--- config.mk ---
export PLATFORM = ihp-sg13g2
export DESIGN_NAME = conv1d_job_sequencer
export DESIGN_NICKNAME = d
export VERILOG_FILES = /design/src/rtl/conv1d_ctrl_pkg.sv /design/src/rtl/conv1d_phase_watchdog.sv /design/src/rtl/conv1d_job_sequencer.sv
export SDC_FILE = /design/constraint.sdc
export NUM_CORES = 1
export LEC_CHECK = 0
export ABC_AREA = 1
export BUFFER_PORTS_ARGS = -buffer_cell sg13g2_buf_4
export CORE_AREA = 22 22 85 88
export DETAILED_ROUTE_END_ITERATION = 16
export DIE_AREA = 0 0 107 110
export MAX_ROUTING_LAYER = Metal4
export PLACE_DENSITY = 0.78
export SYNTH_ARGS = -nofsm -noshare
export SYNTH_HDL_FRONTEND = slang
export SYNTH_HIERARCHICAL = 1
export SYNTH_SLANG_ARGS = --single-unit
--- constraint.sdc ---
create_clock -name clk -period 2.4 [get_ports clk]
set_clock_uncertainty 0.05 [all_clocks]
set_input_delay 0.36 -clock clk [delete_from_list [all_inputs] [get_ports clk]]
set_output_delay 0.36 -clock clk [all_outputs]
set_load 0.02 [all_outputs]
--- src/rtl/conv1d_ctrl_pkg.sv ---
// Shared encodings for the Conv1D job sequencer: phase, step and top-level state.
// Imported by conv1d_job_sequencer and conv1d_phase_watchdog.
package conv1d_ctrl_pkg;

   typedef enum logic [2:0] {
      PH_WEIGHT = 3'd0,
      PH_OLOAD  = 3'd1,
      PH_ILOAD  = 3'd2,
      PH_COMP   = 3'd3,
      PH_WBACK  = 3'd4
   } phase_e;

   typedef enum logic [1:0] {
      ST_RST  = 2'd0,
      ST_GO   = 2'd1,
      ST_ARM  = 2'd2,
      ST_WAIT = 2'd3
   } step_e;

   typedef enum logic [1:0] {
      TOP_IDLE  = 2'd0,
      TOP_RUN   = 2'd1,
      TOP_DONE  = 2'd2,
      TOP_FAULT = 2'd3
   } top_e;

   // WBACK wraps to OLOAD; the caller decides whether the job is finished instead.
   function automatic phase_e phase_after(input phase_e p);
      phase_e n;
      case (p)
         PH_WEIGHT: n = PH_OLOAD;
         PH_OLOAD:  n = PH_ILOAD;
         PH_ILOAD:  n = PH_COMP;
         PH_COMP:   n = PH_WBACK;
         default:   n = PH_OLOAD;
      endcase
      return n;
   endfunction

endpackage

--- src/rtl/conv1d_phase_watchdog.sv ---
// Busy-cycle watchdog for one WAIT step: clears on WAIT entry, counts busy-high
// cycles, flags expiry on the cycle that would make the count reach the limit.
module conv1d_phase_watchdog
   import conv1d_ctrl_pkg::*;
#(
   parameter int Watchdog_Limit   = 64,
   parameter int Watchdog_in_bits = 7
) (
   input  logic clk,
   input  logic Reset_n,
   input  logic clr,
   input  logic cnt_en,
   output logic expired
);

   localparam logic [Watchdog_in_bits-1:0] CNT_LAST = Watchdog_in_bits'(Watchdog_Limit - 1);
   localparam logic [Watchdog_in_bits-1:0] CNT_ONE  = Watchdog_in_bits'(1);

   logic [Watchdog_in_bits-1:0] cnt_q;
   logic [Watchdog_in_bits-1:0] cnt_d;

   always_ff @(posedge clk or negedge Reset_n) begin
      if (!Reset_n) begin
         cnt_q <= '0;
      end else begin
         cnt_q <= cnt_d;
      end
   end

   always_comb begin
      cnt_d = cnt_q;
      if (clr) begin
         cnt_d = '0;
      end else if (cnt_en) begin
         cnt_d = cnt_q + CNT_ONE;
      end
   end

   assign expired = cnt_en && (cnt_q == CNT_LAST);

endmodule

--- src/rtl/conv1d_job_sequencer.sv ---
// Conv1D phase sequencer: one Start/Done job drives WEIGHT once, then OLOAD/ILOAD/COMP/WBACK
// per tile. Optional busy watchdog with FAULT state under CONV_PHASE_WATCHDOG_EN.
//
// state      | meaning
// IDLE       | waiting for Start, all outputs low
// RUN/RST    | phase index/step reset pulse
// RUN/GO     | phase command pulse
// RUN/ARM    | busy ignored while MEMController raises it
// RUN/WAIT   | hold while the phase busy level is high
// DONE       | one-cycle Done pulse
// FAULT      | watchdog expired, held until Abort or reset
module conv1d_job_sequencer
   import conv1d_ctrl_pkg::*;
#(
   parameter int Tile_Count_in_bits = 4,
   parameter int Watchdog_Limit     = 64,
   parameter int Watchdog_in_bits   = 7
) (
   input  logic                          clk,
   input  logic                          Reset_n,
   input  logic                          Start,
   input  logic                          Abort,
   input  logic [Tile_Count_in_bits-1:0] Num_Tiles,
   input  logic                          Weight_Loading_From_File,
   input  logic                          Output_Loading_From_File,
   input  logic                          Input_Loading_From_File,
   input  logic                          Computing,
   input  logic                          Output_Writing_To_File,
   output logic                          Weight_Mem_Index_Reset,
   output logic                          Output_Mem_Index_Reset,
   output logic                          Input_Mem_Index_Reset,
   output logic                          Comp_Reset,
   output logic                          Weight_Loading_Signal,
   output logic                          Output_Loading_Signal,
   output logic                          Input_Loading_Signal,
   output logic                          Computing_Signal,
   output logic                          Output_Writing_Signal,
   output logic                          Busy,
   output logic                          Done,
   output logic                          Fault,
   output logic [Tile_Count_in_bits-1:0] Tile_Idx
);

   localparam logic [Tile_Count_in_bits-1:0] TILE_ONE = Tile_Count_in_bits'(1);

   top_e                          top_q,    top_d;
   phase_e                        phase_q,  phase_d;
   step_e                         step_q,   step_d;
   logic [Tile_Count_in_bits-1:0] tile_q,   tile_d;
   logic [Tile_Count_in_bits-1:0] ntiles_q, ntiles_d;
   logic                          sel_busy;
   logic                          last_tile;

   always_comb begin
      sel_busy = 1'b0;
      case (phase_q)
         PH_WEIGHT: sel_busy = Weight_Loading_From_File;
         PH_OLOAD:  sel_busy = Output_Loading_From_File;
         PH_ILOAD:  sel_busy = Input_Loading_From_File;
         PH_COMP:   sel_busy = Computing;
         PH_WBACK:  sel_busy = Output_Writing_To_File;
         default:   sel_busy = 1'b0;
      endcase
   end

   assign last_tile = (tile_q == (ntiles_q - TILE_ONE));

`ifdef CONV_PHASE_WATCHDOG_EN
   logic wd_clr;
   logic wd_en;
   logic wd_expired;

   assign wd_clr = (top_q == TOP_RUN) && (step_q == ST_ARM);
   assign wd_en  = (top_q == TOP_RUN) && (step_q == ST_WAIT) && sel_busy;

   conv1d_phase_watchdog #(
      .Watchdog_Limit   (Watchdog_Limit),
      .Watchdog_in_bits (Watchdog_in_bits)
   ) u_watchdog (
      .clk     (clk),
      .Reset_n (Reset_n),
      .clr     (wd_clr),
      .cnt_en  (wd_en),
      .expired (wd_expired)
   );
`else
   logic unused_wd_cfg;
   assign unused_wd_cfg = (Watchdog_Limit > 0) && (Watchdog_in_bits > 0);
`endif

   always_ff @(posedge clk or negedge Reset_n) begin
      if (!Reset_n) begin
         top_q    <= TOP_IDLE;
         phase_q  <= PH_WEIGHT;
         step_q   <= ST_RST;
         tile_q   <= '0;
         ntiles_q <= '0;
      end else begin
         top_q    <= top_d;
         phase_q  <= phase_d;
         step_q   <= step_d;
         tile_q   <= tile_d;
         ntiles_q <= ntiles_d;
      end
   end

   always_comb begin
      top_d    = top_q;
      phase_d  = phase_q;
      step_d   = step_q;
      tile_d   = tile_q;
      ntiles_d = ntiles_q;
      if (Abort) begin
         top_d   = TOP_IDLE;
         phase_d = PH_WEIGHT;
         step_d  = ST_RST;
         tile_d  = '0;
      end else begin
         case (top_q)
            TOP_IDLE: begin
               if (Start) begin
                  ntiles_d = Num_Tiles;
                  tile_d   = '0;
                  phase_d  = PH_WEIGHT;
                  step_d   = ST_RST;
                  top_d    = (Num_Tiles == '0) ? TOP_DONE : TOP_RUN;
               end
            end
            TOP_RUN: begin
               case (step_q)
                  ST_RST: step_d = ST_GO;
                  ST_GO:  step_d = ST_ARM;
                  ST_ARM: step_d = ST_WAIT;
                  default: begin
`ifdef CONV_PHASE_WATCHDOG_EN
                     if (wd_expired) begin
                        top_d = TOP_FAULT;
                     end else
`endif
                     if (!sel_busy) begin
                        step_d = ST_RST;
                        if (phase_q != PH_WBACK) begin
                           phase_d = phase_after(phase_q);
                        end else if (last_tile) begin
                           top_d = TOP_DONE;
                        end else begin
                           tile_d  = tile_q + TILE_ONE;
                           phase_d = phase_after(phase_q);
                        end
                     end
                  end
               endcase
            end
            TOP_DONE: begin
               top_d  = TOP_IDLE;
               tile_d = '0;
            end
`ifdef CONV_PHASE_WATCHDOG_EN
            TOP_FAULT: top_d = TOP_FAULT;
`endif
            default: top_d = TOP_IDLE;
         endcase
      end
   end

   always_comb begin
      Weight_Mem_Index_Reset = 1'b0;
      Output_Mem_Index_Reset = 1'b0;
      Input_Mem_Index_Reset  = 1'b0;
      Comp_Reset             = 1'b0;
      Weight_Loading_Signal  = 1'b0;
      Output_Loading_Signal  = 1'b0;
      Input_Loading_Signal   = 1'b0;
      Computing_Signal       = 1'b0;
      Output_Writing_Signal  = 1'b0;
      Busy                   = 1'b0;
      Done                   = 1'b0;
`ifdef CONV_PHASE_WATCHDOG_EN
      Fault                  = 1'b0;
`endif
      case (top_q)
         TOP_RUN: begin
            Busy = 1'b1;
            if (step_q == ST_RST) begin
               case (phase_q)
                  PH_WEIGHT:          Weight_Mem_Index_Reset = 1'b1;
                  PH_OLOAD, PH_WBACK: Output_Mem_Index_Reset = 1'b1;
                  PH_ILOAD:           Input_Mem_Index_Reset  = 1'b1;
                  PH_COMP:            Comp_Reset             = 1'b1;
                  default: ;
               endcase
            end else if (step_q == ST_GO) begin
               case (phase_q)
                  PH_WEIGHT: Weight_Loading_Signal = 1'b1;
                  PH_OLOAD:  Output_Loading_Signal = 1'b1;
                  PH_ILOAD:  Input_Loading_Signal  = 1'b1;
                  PH_COMP:   Computing_Signal      = 1'b1;
                  PH_WBACK:  Output_Writing_Signal = 1'b1;
                  default: ;
               endcase
            end
         end
         TOP_DONE: begin
            Busy = 1'b1;
            Done = 1'b1;
         end
`ifdef CONV_PHASE_WATCHDOG_EN
         TOP_FAULT: begin
            Busy  = 1'b1;
            Fault = 1'b1;
         end
`endif
         default: ;
      endcase
   end

`ifndef CONV_PHASE_WATCHDOG_EN
   assign Fault = 1'b0;
`endif

   assign Tile_Idx = tile_q;

endmodule

Word level (Yosys, flattened, before mapping)

Cells that the tools add are included.

Add/sub/neg operators: 2
Equal/unequal tests: 18
Muxes and demuxes: 60
Bitwise operators: 1
Reduce and logical (&&, ||, !) cells: 14

Operators by type and width:

| cell                  | count |
|---|---|
| $mux W1               | 31 |
| $mux W4               | 6 |
| $ne A3 B3 Y1 const B  | 7 |
| $mux W2               | 10 |
| $mux W3               | 6 |
| $pmux W4 S3           | 1 |
| $reduce_and A5 Y1     | 2 |
| $pmux W3 S3           | 1 |
| $pmux W2 S2           | 2 |
| $eq A3 B2 Y1 const B  | 2 |
| $ne A6 B6 Y1 const B  | 1 |
| $pmux W2 S3           | 1 |
| $pmux W3 S2           | 1 |
| $reduce_and A3 Y1     | 2 |
| $reduce_and A6 Y1     | 1 |
| $pmux W1 S5           | 1 |
| $add A4 B1 Y4 const B | 1 |
| $eq A2 B1 Y1 const B  | 2 |
| $eq A2 B2 Y1 const B  | 2 |
| $eq A4 B4 Y1          | 1 |
| $logic_not A2 Y1      | 2 |
| $logic_not A4 Y1      | 1 |
| $ne A4 B4 Y1 const B  | 1 |
| $reduce_bool A4 Y1    | 1 |
| other kinds (8)       | 9 |

Bits in registers: 15

Longest topological paths before layout

Gate-level depths: netlist of the first run.

Depth after elaboration: 8
Mapped depth: 11
Depth with buffers taken out: 11

Worst setup path before layout of the first run

No wires, ideal clock.

Kind: input to register
Start point: input Abort
End point: register phase_q[0]
Setup time: 0.119 ns
Arrival time: 0.933 ns
Data required time: 2.231 ns
Slack: 1.298 ns
Stages on the path: 7
Buffers on the path: 0
Cell sequence: inv_1 > nand2_2 > inv_4 > nand4_1 > nand2_2 > nand2_1 > nand2_1

Word-level cells in the longest chain between the ends: 2

RTL lines:

| item                                                 | RTL line                    | text |
|---|---|---|
| start, declared                                      | conv1d_job_sequencer.sv:22  | `input logic Abort,` |
| $ne A4 B4 Y1 (no line), or another cell as far along | n/a                         |  |
| $reduce_and A5 Y1 (no line)                          | n/a                         |  |
| end signal, assigned                                 | conv1d_job_sequencer.sv:100 | `phase_q <= phase_d;` |
| end, declared                                        | conv1d_job_sequencer.sv:47  | `phase_e phase_q, phase_d;` |

Several ways; a longest one is shown, not always the timed one.
A chain may end at the register's enable or synchronous reset.

Final worst setup path of the first run

Start point: register top_q[0]
End point: output Weight_Loading_Signal

Word-level cells in the longest chain between the ends: 2

RTL lines:

| item                   | RTL line                    | text |
|---|---|---|
| start, declared        | conv1d_job_sequencer.sv:46  | `top_e top_q, top_d;` |
| start signal, assigned | conv1d_job_sequencer.sv:99  | `top_q <= top_d;` |
| $eq A2 B1 Y1           | conv1d_job_sequencer.sv:181 | `case (top_q)` |
| $mux W1                | conv1d_job_sequencer.sv:181 |  |
| end, declared          | conv1d_job_sequencer.sv:33  | `output logic Weight_Loading_Signal,` |

No other way between the ends.

==> impl_results.md, run 1 <==
- Status: completed
- Num Clock Sinks: 15
- Die area: 0.0118 mm^2
- DR iter-0 viols: 85
- CTS Hold Bufs: 0
- I/O pins: 29
- Total grt overflow: 0
- Drt pass-1 iters: 4
- Yosys top cell by area: dfrbpq_1
- Synthesis Warnings: 3
- Worst-path clk slew: 0.05 ns
- Cell Pwr Density: 450 mW/mm^2
- Worst slew pin tran: 0.234 ns
- Core ar.: 0.00404 mm^2
- Post-Syn Nets: 172
- Max clock buf depth: 2
- Vias per cell: 5.63
- Max rail drop VDD: 2.53 mV
- Unrepaired setup endpoints after global routing: no
- Antenna violations before repair: 0
- Flops & latches, synth: 15
- Fmax: 0.717 GHz
- WL/cell: 21.2 um
- Area taken by multi-input logic gates: 0.00107 mm^2
- Taps Inserted: 0
- Max Slew Vio Count: 0
- Routed wire length: 4090 um
- Initial core utilization: 47.8%
- Cell-internal power: 687 uW
- Hold_ws: 0.276 ns
- Syn Inst Count: 159
- Vias post-DR: 1086
- Crit path largest cell delay: 0.23 ns
- Sequential fraction of design power: 48.9%
- Mapped Avg Cell Area: 12.2 um^2
- Sequential area share after synthesis: 38.0%
- Total track usage: 7.06%
- Count of different cell masters after synthesis: 24
- Maxcap violations: 0
- Postcts setup bufs: 0
- Clock Latency Late Sink: 0.18 ns
- First-pass GRT wire length: 6490 um
- Setup crit start kind: register
- Placed wire-length estimate: 3420 um
- Filler cells: 235
- Combinational power share: 42.0%
- Metal3 Routed Length: 1520 um
- PostCTS Resize Cnt: 0
- Number of global-route vias before repair: 1057
- Hold WC Path Type: register to register
- H-tree depth: 2
- Nets: 207
- Synthesis-to-layout area growth: 23.3%
- Die width: 107 um
- Worst EP arrival: 0.98 ns
- Register area: 735 um^2
- Num CTS Buffers: 5
- Worst Setup End Kind: primary output
- Critical path start-end classification: register to primary output
- R2r setup slk: 1.13 ns
- CTS tree: done
- Setup TNS: 0 ns
- Chip height: 110 um
- Required time worst endpoint: 1.99 ns
- Top-area cell type share of the netlist area: 38.0%
- Final Hold Viols: 0
- Gpl congestion: 0.568
- Routed Antenna Nets: 0
- Row count: 17
- Final Critical Period: 1.39 ns
- CP cell instances: inv_4 > nor2_2 > nand3_1 > nor2_1 > buf_4
- Clock share of power: 9.1%
- Diodes inserted: 0
- Netlist Area Pre-Place: 0.00193 mm^2
- Worst path slowest cell: dfrbpq_1
- Top post-synthesis cells by area: dfrbpq_1 38%, nand2_1 15%, nor2_1 11%
- Share of layout cells above drive strength 1: 23.3%
- Max-fanout violation count: 0
- Largest net degree at the start of global routing: 9
- P_leak: 0.116 uW
- Metal2 wire length: 2430 um
- Slew headroom: 90.7%
- Final setup viols: 0
- Switching share of power: 35.9%
- Switching power: 384 uW
- Tcrit/Tclk final: 58.1%
- DRC Markers: 0
- WL Metal4: 138 um
- Root Buffer: buf_2
- # port buffers: 27
- Crit Path Max Fanout: 5
[synth_stat cells]
library cell   n
inv_2          1
buf_1          1
o21ai_1        5
inv_1         16
nand2_2        4
a21oi_1        7
nor3_1         6
dfrbpq_1      15
inv_4          2
nand2b_1       1
xor2_1         2
nor3_2         1
nand2_1       40
mux2_1         3
nand3_1       13
nor2b_1        2
nor2_1        30
nor4_1         1
nand4_1        1
nor2_2         3
nor2b_2        1
tielo          1
or2_2          1
xnor2_1        2
[layer usage]
metal / track usage [%] / share of wire, %
Metal2: 14.1 / 59
Metal3: 7.01 / 37
Metal4: 0.0408 / 3.4
Metal5: - / 0
[kinds of logic after synthesis]
group	after synthesis	synth area share [%]
xor+xnor	4	3.00
buf+inv	20	6.38
flops	15	38.0
mux	3	2.82
simple gates	104	43.8
compound gates	12	5.63
other cells	1	0.376
[cells in the final DEF, fill, tap and decap left out, types with 2 or more instances in the layout]
cell type / instances
mux2_1: 3
buf_2: 5
buf_1: 2
a21oi_1: 7
nor3_1: 6
nor2b_1: 2
dfrbpq_1: 15
xor2_1: 2
nand2_2: 4
nor2_2: 3
o21ai_1: 5
nand3_1: 13
inv_1: 17
buf_4: 27
nand2_1: 40
xnor2_1: 2
inv_4: 2
nor2_1: 30
[flip-flops by register name, indices dropped and copies added (netlist names)]
register	cells
step_q	2
Tile_Idx	4
phase_q	3
top_q	2
ntiles_q	4
[power by group through the flow]
stage          combinational, uW  clock, uW  sequential [uW]
5_1_grt                      497        107              535
3_5_place_dp                 448          0              531
6_report                     450       97.8              524
4_1_cts                      450       99.9              525
2_1_floorplan                301          0              515
3_3_place_gp                 432          0              522
[worst paths after layout]
| path | start | endpoint | cells past startpoint |
|---|---|---|---|
| max | top_q[0] | Weight_Loading_Signal | 5 |
| min | step_q[1] | step_q[1] | 2 |
| max reg2reg | top_q[0] | phase_q[1] | 9 |
| min reg2reg | step_q[1] | step_q[1] | 2 |
| max in group asynchronous | Reset_n | Tile_Idx[0] | 2 |
| min in group asynchronous | Reset_n | top_q[0] | 1 |
[cell type report]
class	count	share of cell area (%)
flip-flops and latches	15	30.8
inverters	19	4.87
tie cells	1	0.305
clock buffers	5	1.90
multi-input cells	123	44.8
repair buffers	29	17.1
clock inverters	1	0.228
[worst max-delay path: cells and delay by family (launching register included)]
family | cells | cell delay [ns]
and+or+nand+nor | 3 | 0.41
buffers and inverters | 2 | 0.18
DFF | 1 | 0.23
[through the flow]
step                instance area [um^2]  cells  total power [uW]  setup slack (ns)  utilization, %
finish                              2380    193              1070              1.01            59.0
detailed placement                  2330    187               979              1.01            57.7
global route                        2380    193              1140             0.919            59.0
global placement                    2330    187               953              1.05            57.7
CTS                                 2380    193              1070             0.993            59.0
floorplan                           1930    159               817              1.30               -
No activity file was read; power rests on OpenSTA's default activity.
==> run 2, diff against run 1 <==
clock period = 1.3 ns   (was 2.4 ns; I/O delays follow)
==> impl_results.md, run 2 (synthesis gave the netlist of run 1 again) <==
- P_leak: 0.114 uW (-1.1%)
- Most common cell after layout, fill and taps aside: nand2_1
- Routed Antenna Nets: 0 (unchanged)
- Vias per cell: 5.56 (-1.1%)
- Fmax: 0.831 GHz
- Total grt overflow: 0 (unchanged)
- Filler cells: 229 (-2.6%)
- First-pass GRT wire length: 6520 um (+0.34%)
- Setup crit start kind: register
- Final instance area: 0.00243 mm^2 (+2.1%)
- Taps Inserted: 0 (unchanged)
- Setup TNS: 0 ns (unchanged)
- Worst reg2reg path startpoint: top_q[0]
- Reg2reg end: top_q[0]
- Core ar.: 0.00404 mm^2 (unchanged)
- Gpl congestion: 0.567 (about the same)
- Routed wire length: 3950 um (-3.4%)
- Unrepaired setup endpoints after global routing: no
- Metal3 Routed Length: 1490 um (-2.0%)
- DRC Markers: 0 (unchanged)
- Placed wire-length estimate: 3280 um (-4.2%)
- Area taken by multi-input logic gates: 0.00107 mm^2 (unchanged)
- Chip height: 110 um (unchanged)
- Synthesis-to-layout area growth: 25.9%
- Max Slew Vio Count: 0 (unchanged)
- Slew headroom: 91.6% (+0.95 points)
- CTS tree: done
- CP Capture Point: Output_Writing_Signal
- Status: completed
- Vias post-DR: 1096 (+0.92%)
- Max rail drop VDD: 5.26 mV (+110%)
- H-tree depth: 2 (unchanged)
- Cell Pwr Density: 827 mW/mm^2 (+84%)
- WL/cell: 20.1 um (-5.4%)
- Num CTS Buffers: 5 (unchanged)
- Critical path start-end classification: register to primary output
- Register area: 742 um^2 (+0.99%)
- Max clock buf depth: 2 (unchanged)
- Metal2 wire length: 2400 um (-1.5%)
- Maxcap violations: 0 (unchanged)
- R2r setup slk: 0.14 ns (-0.99 ns)
- Highest-count cells in the layout ignoring fill and taps: 40 x nand2_1, 30 x nor2_1, 29 x buf_4
- Worst-path clk slew: 0.04 ns (about the same)
- I/O pins: 29 (unchanged)
- Root Buffer: buf_2
- Clock Latency Late Sink: 0.18 ns (about the same)
- Final Critical Period: 1.20 ns
- Final setup viols: 0 (unchanged)
- Die width: 107 um (unchanged)
- Max-fanout violation count: 0 (unchanged)
- DR iter-0 viols: 80 (-5.9%)
- Reg2Reg Depth: 9 (unchanged)
- Worst EP arrival: 0.96 ns (-0.02 ns)
- Total track usage: 7.08% (+0.025 points)
- Hold path cells: 3 (+1)
- Initial core utilization: 47.8% (unchanged)
- Nets: 211 (+1.9%)
- Diodes inserted: 0 (unchanged)
- Number of global-route vias before repair: 1110 (+5.0%)
- CTS Hold Bufs: 0 (unchanged)
- Launch point of the worst path: top_q[0]
- Worst slew pin tran: 0.210 ns (-0.0238 ns)
- Hold WC Path Type: primary input to register
- Tcrit/Tclk final: 92.6%
- WL Metal4: 65 um (-53%)
- Die area: 0.0118 mm^2 (unchanged)
- Antenna violations before repair: 0 (unchanged)
- Row count: 17 (unchanged)
- Num Clock Sinks: 15 (unchanged)
- # port buffers: 27 (unchanged)
- Dpl cell area: 0.00235 mm^2 (+0.62%)
- Worst Setup End Kind: primary output
- Final Hold Viols: 0 (unchanged)
- Drt pass-1 iters: 4 (unchanged)
- Crit Path Max Fanout: 5 (unchanged)
- Required time worst endpoint: 1.05 ns (-0.94 ns)
- Share of layout cells above drive strength 1: 25.9% (+2.6 points)
- Largest net degree at the start of global routing: 8 (-1)
[run 2: changes by cell type in the layout (fill, tap and decap cells not counted)]
cell,previous run,this run
buf_4,27,29
dfrbpq_1,15,11
buf_1,2,4
dfrbpq_2,0,4
[run 2: cell type report]
| type | instances | area share, % |
|---|---|---|
| clock buffers | 5 | 1.86 |
| tie cells | 1 | 0.298 |
| clock inverters | 1 | 0.224 |
| flip-flops and latches | 15 | 30.5 |
| repair buffers | 33 | 18.5 |
| inverters | 19 | 4.77 |
| multi-input cells | 123 | 43.8 |
[run 2: worst min-delay path by stage]
stage / from / to
2_1_floorplan: Reset_n / Tile_Idx[0]
3_3_place_gp: step_q[1] / step_q[1]
3_5_place_dp: step_q[1] / step_q[1]
4_1_cts: Reset_n / ntiles_q[0]
5_1_grt: Reset_n / ntiles_q[0]
6_report: Num_Tiles[2] / ntiles_q[2]
[run 2: routing by layer]
metal	share of wire [%]	up-vias	GRT usage, %
Metal1	-	591	-
Metal2	61	487	14.3
Metal3	38	18	6.94
Metal4	1.6	0	0
Metal5	0	-	-
[run 2: repair_timing]
item	4_1_cts	5_1_grt
setup buffers	0	2
resized for setup	0	4
endpoints found under the hold margin	0	0
setup endpoints to repair	0	13
[run 2: worst max-delay path, cell delays in order, from the launching register on]
cell and delay, ns:
dfrbpq_1 0.23, inv_4 0.04, nor2_2 0.09, nand3_1 0.10, buf_4 0.10, nor2_1 0.09, buf_4 0.13
[run 2: where the power goes]
part,switching [uW],internal [uW],total [uW]
Sequential,135,845,979
Clock,101,78.2,180
Combinational,485,367,852
[run 2: through the flow]
step / hold slack [ns] / cells / power [uW] / setup slack, ns / utilization (%)
CTS: 0.146 / 195 / 1990 / 0.0354 / 59.3
floorplan: 0.237 / 159 / 1510 / 0.222 / -
global route: 0.135 / 197 / 2160 / 0.0159 / 60.2
detailed placement: 0.266 / 189 / 1810 / 0.0694 / 58.1
finish: 0.152 / 197 / 2010 / 0.0965 / 60.2
global placement: 0.253 / 189 / 1770 / 0.127 / 58.1
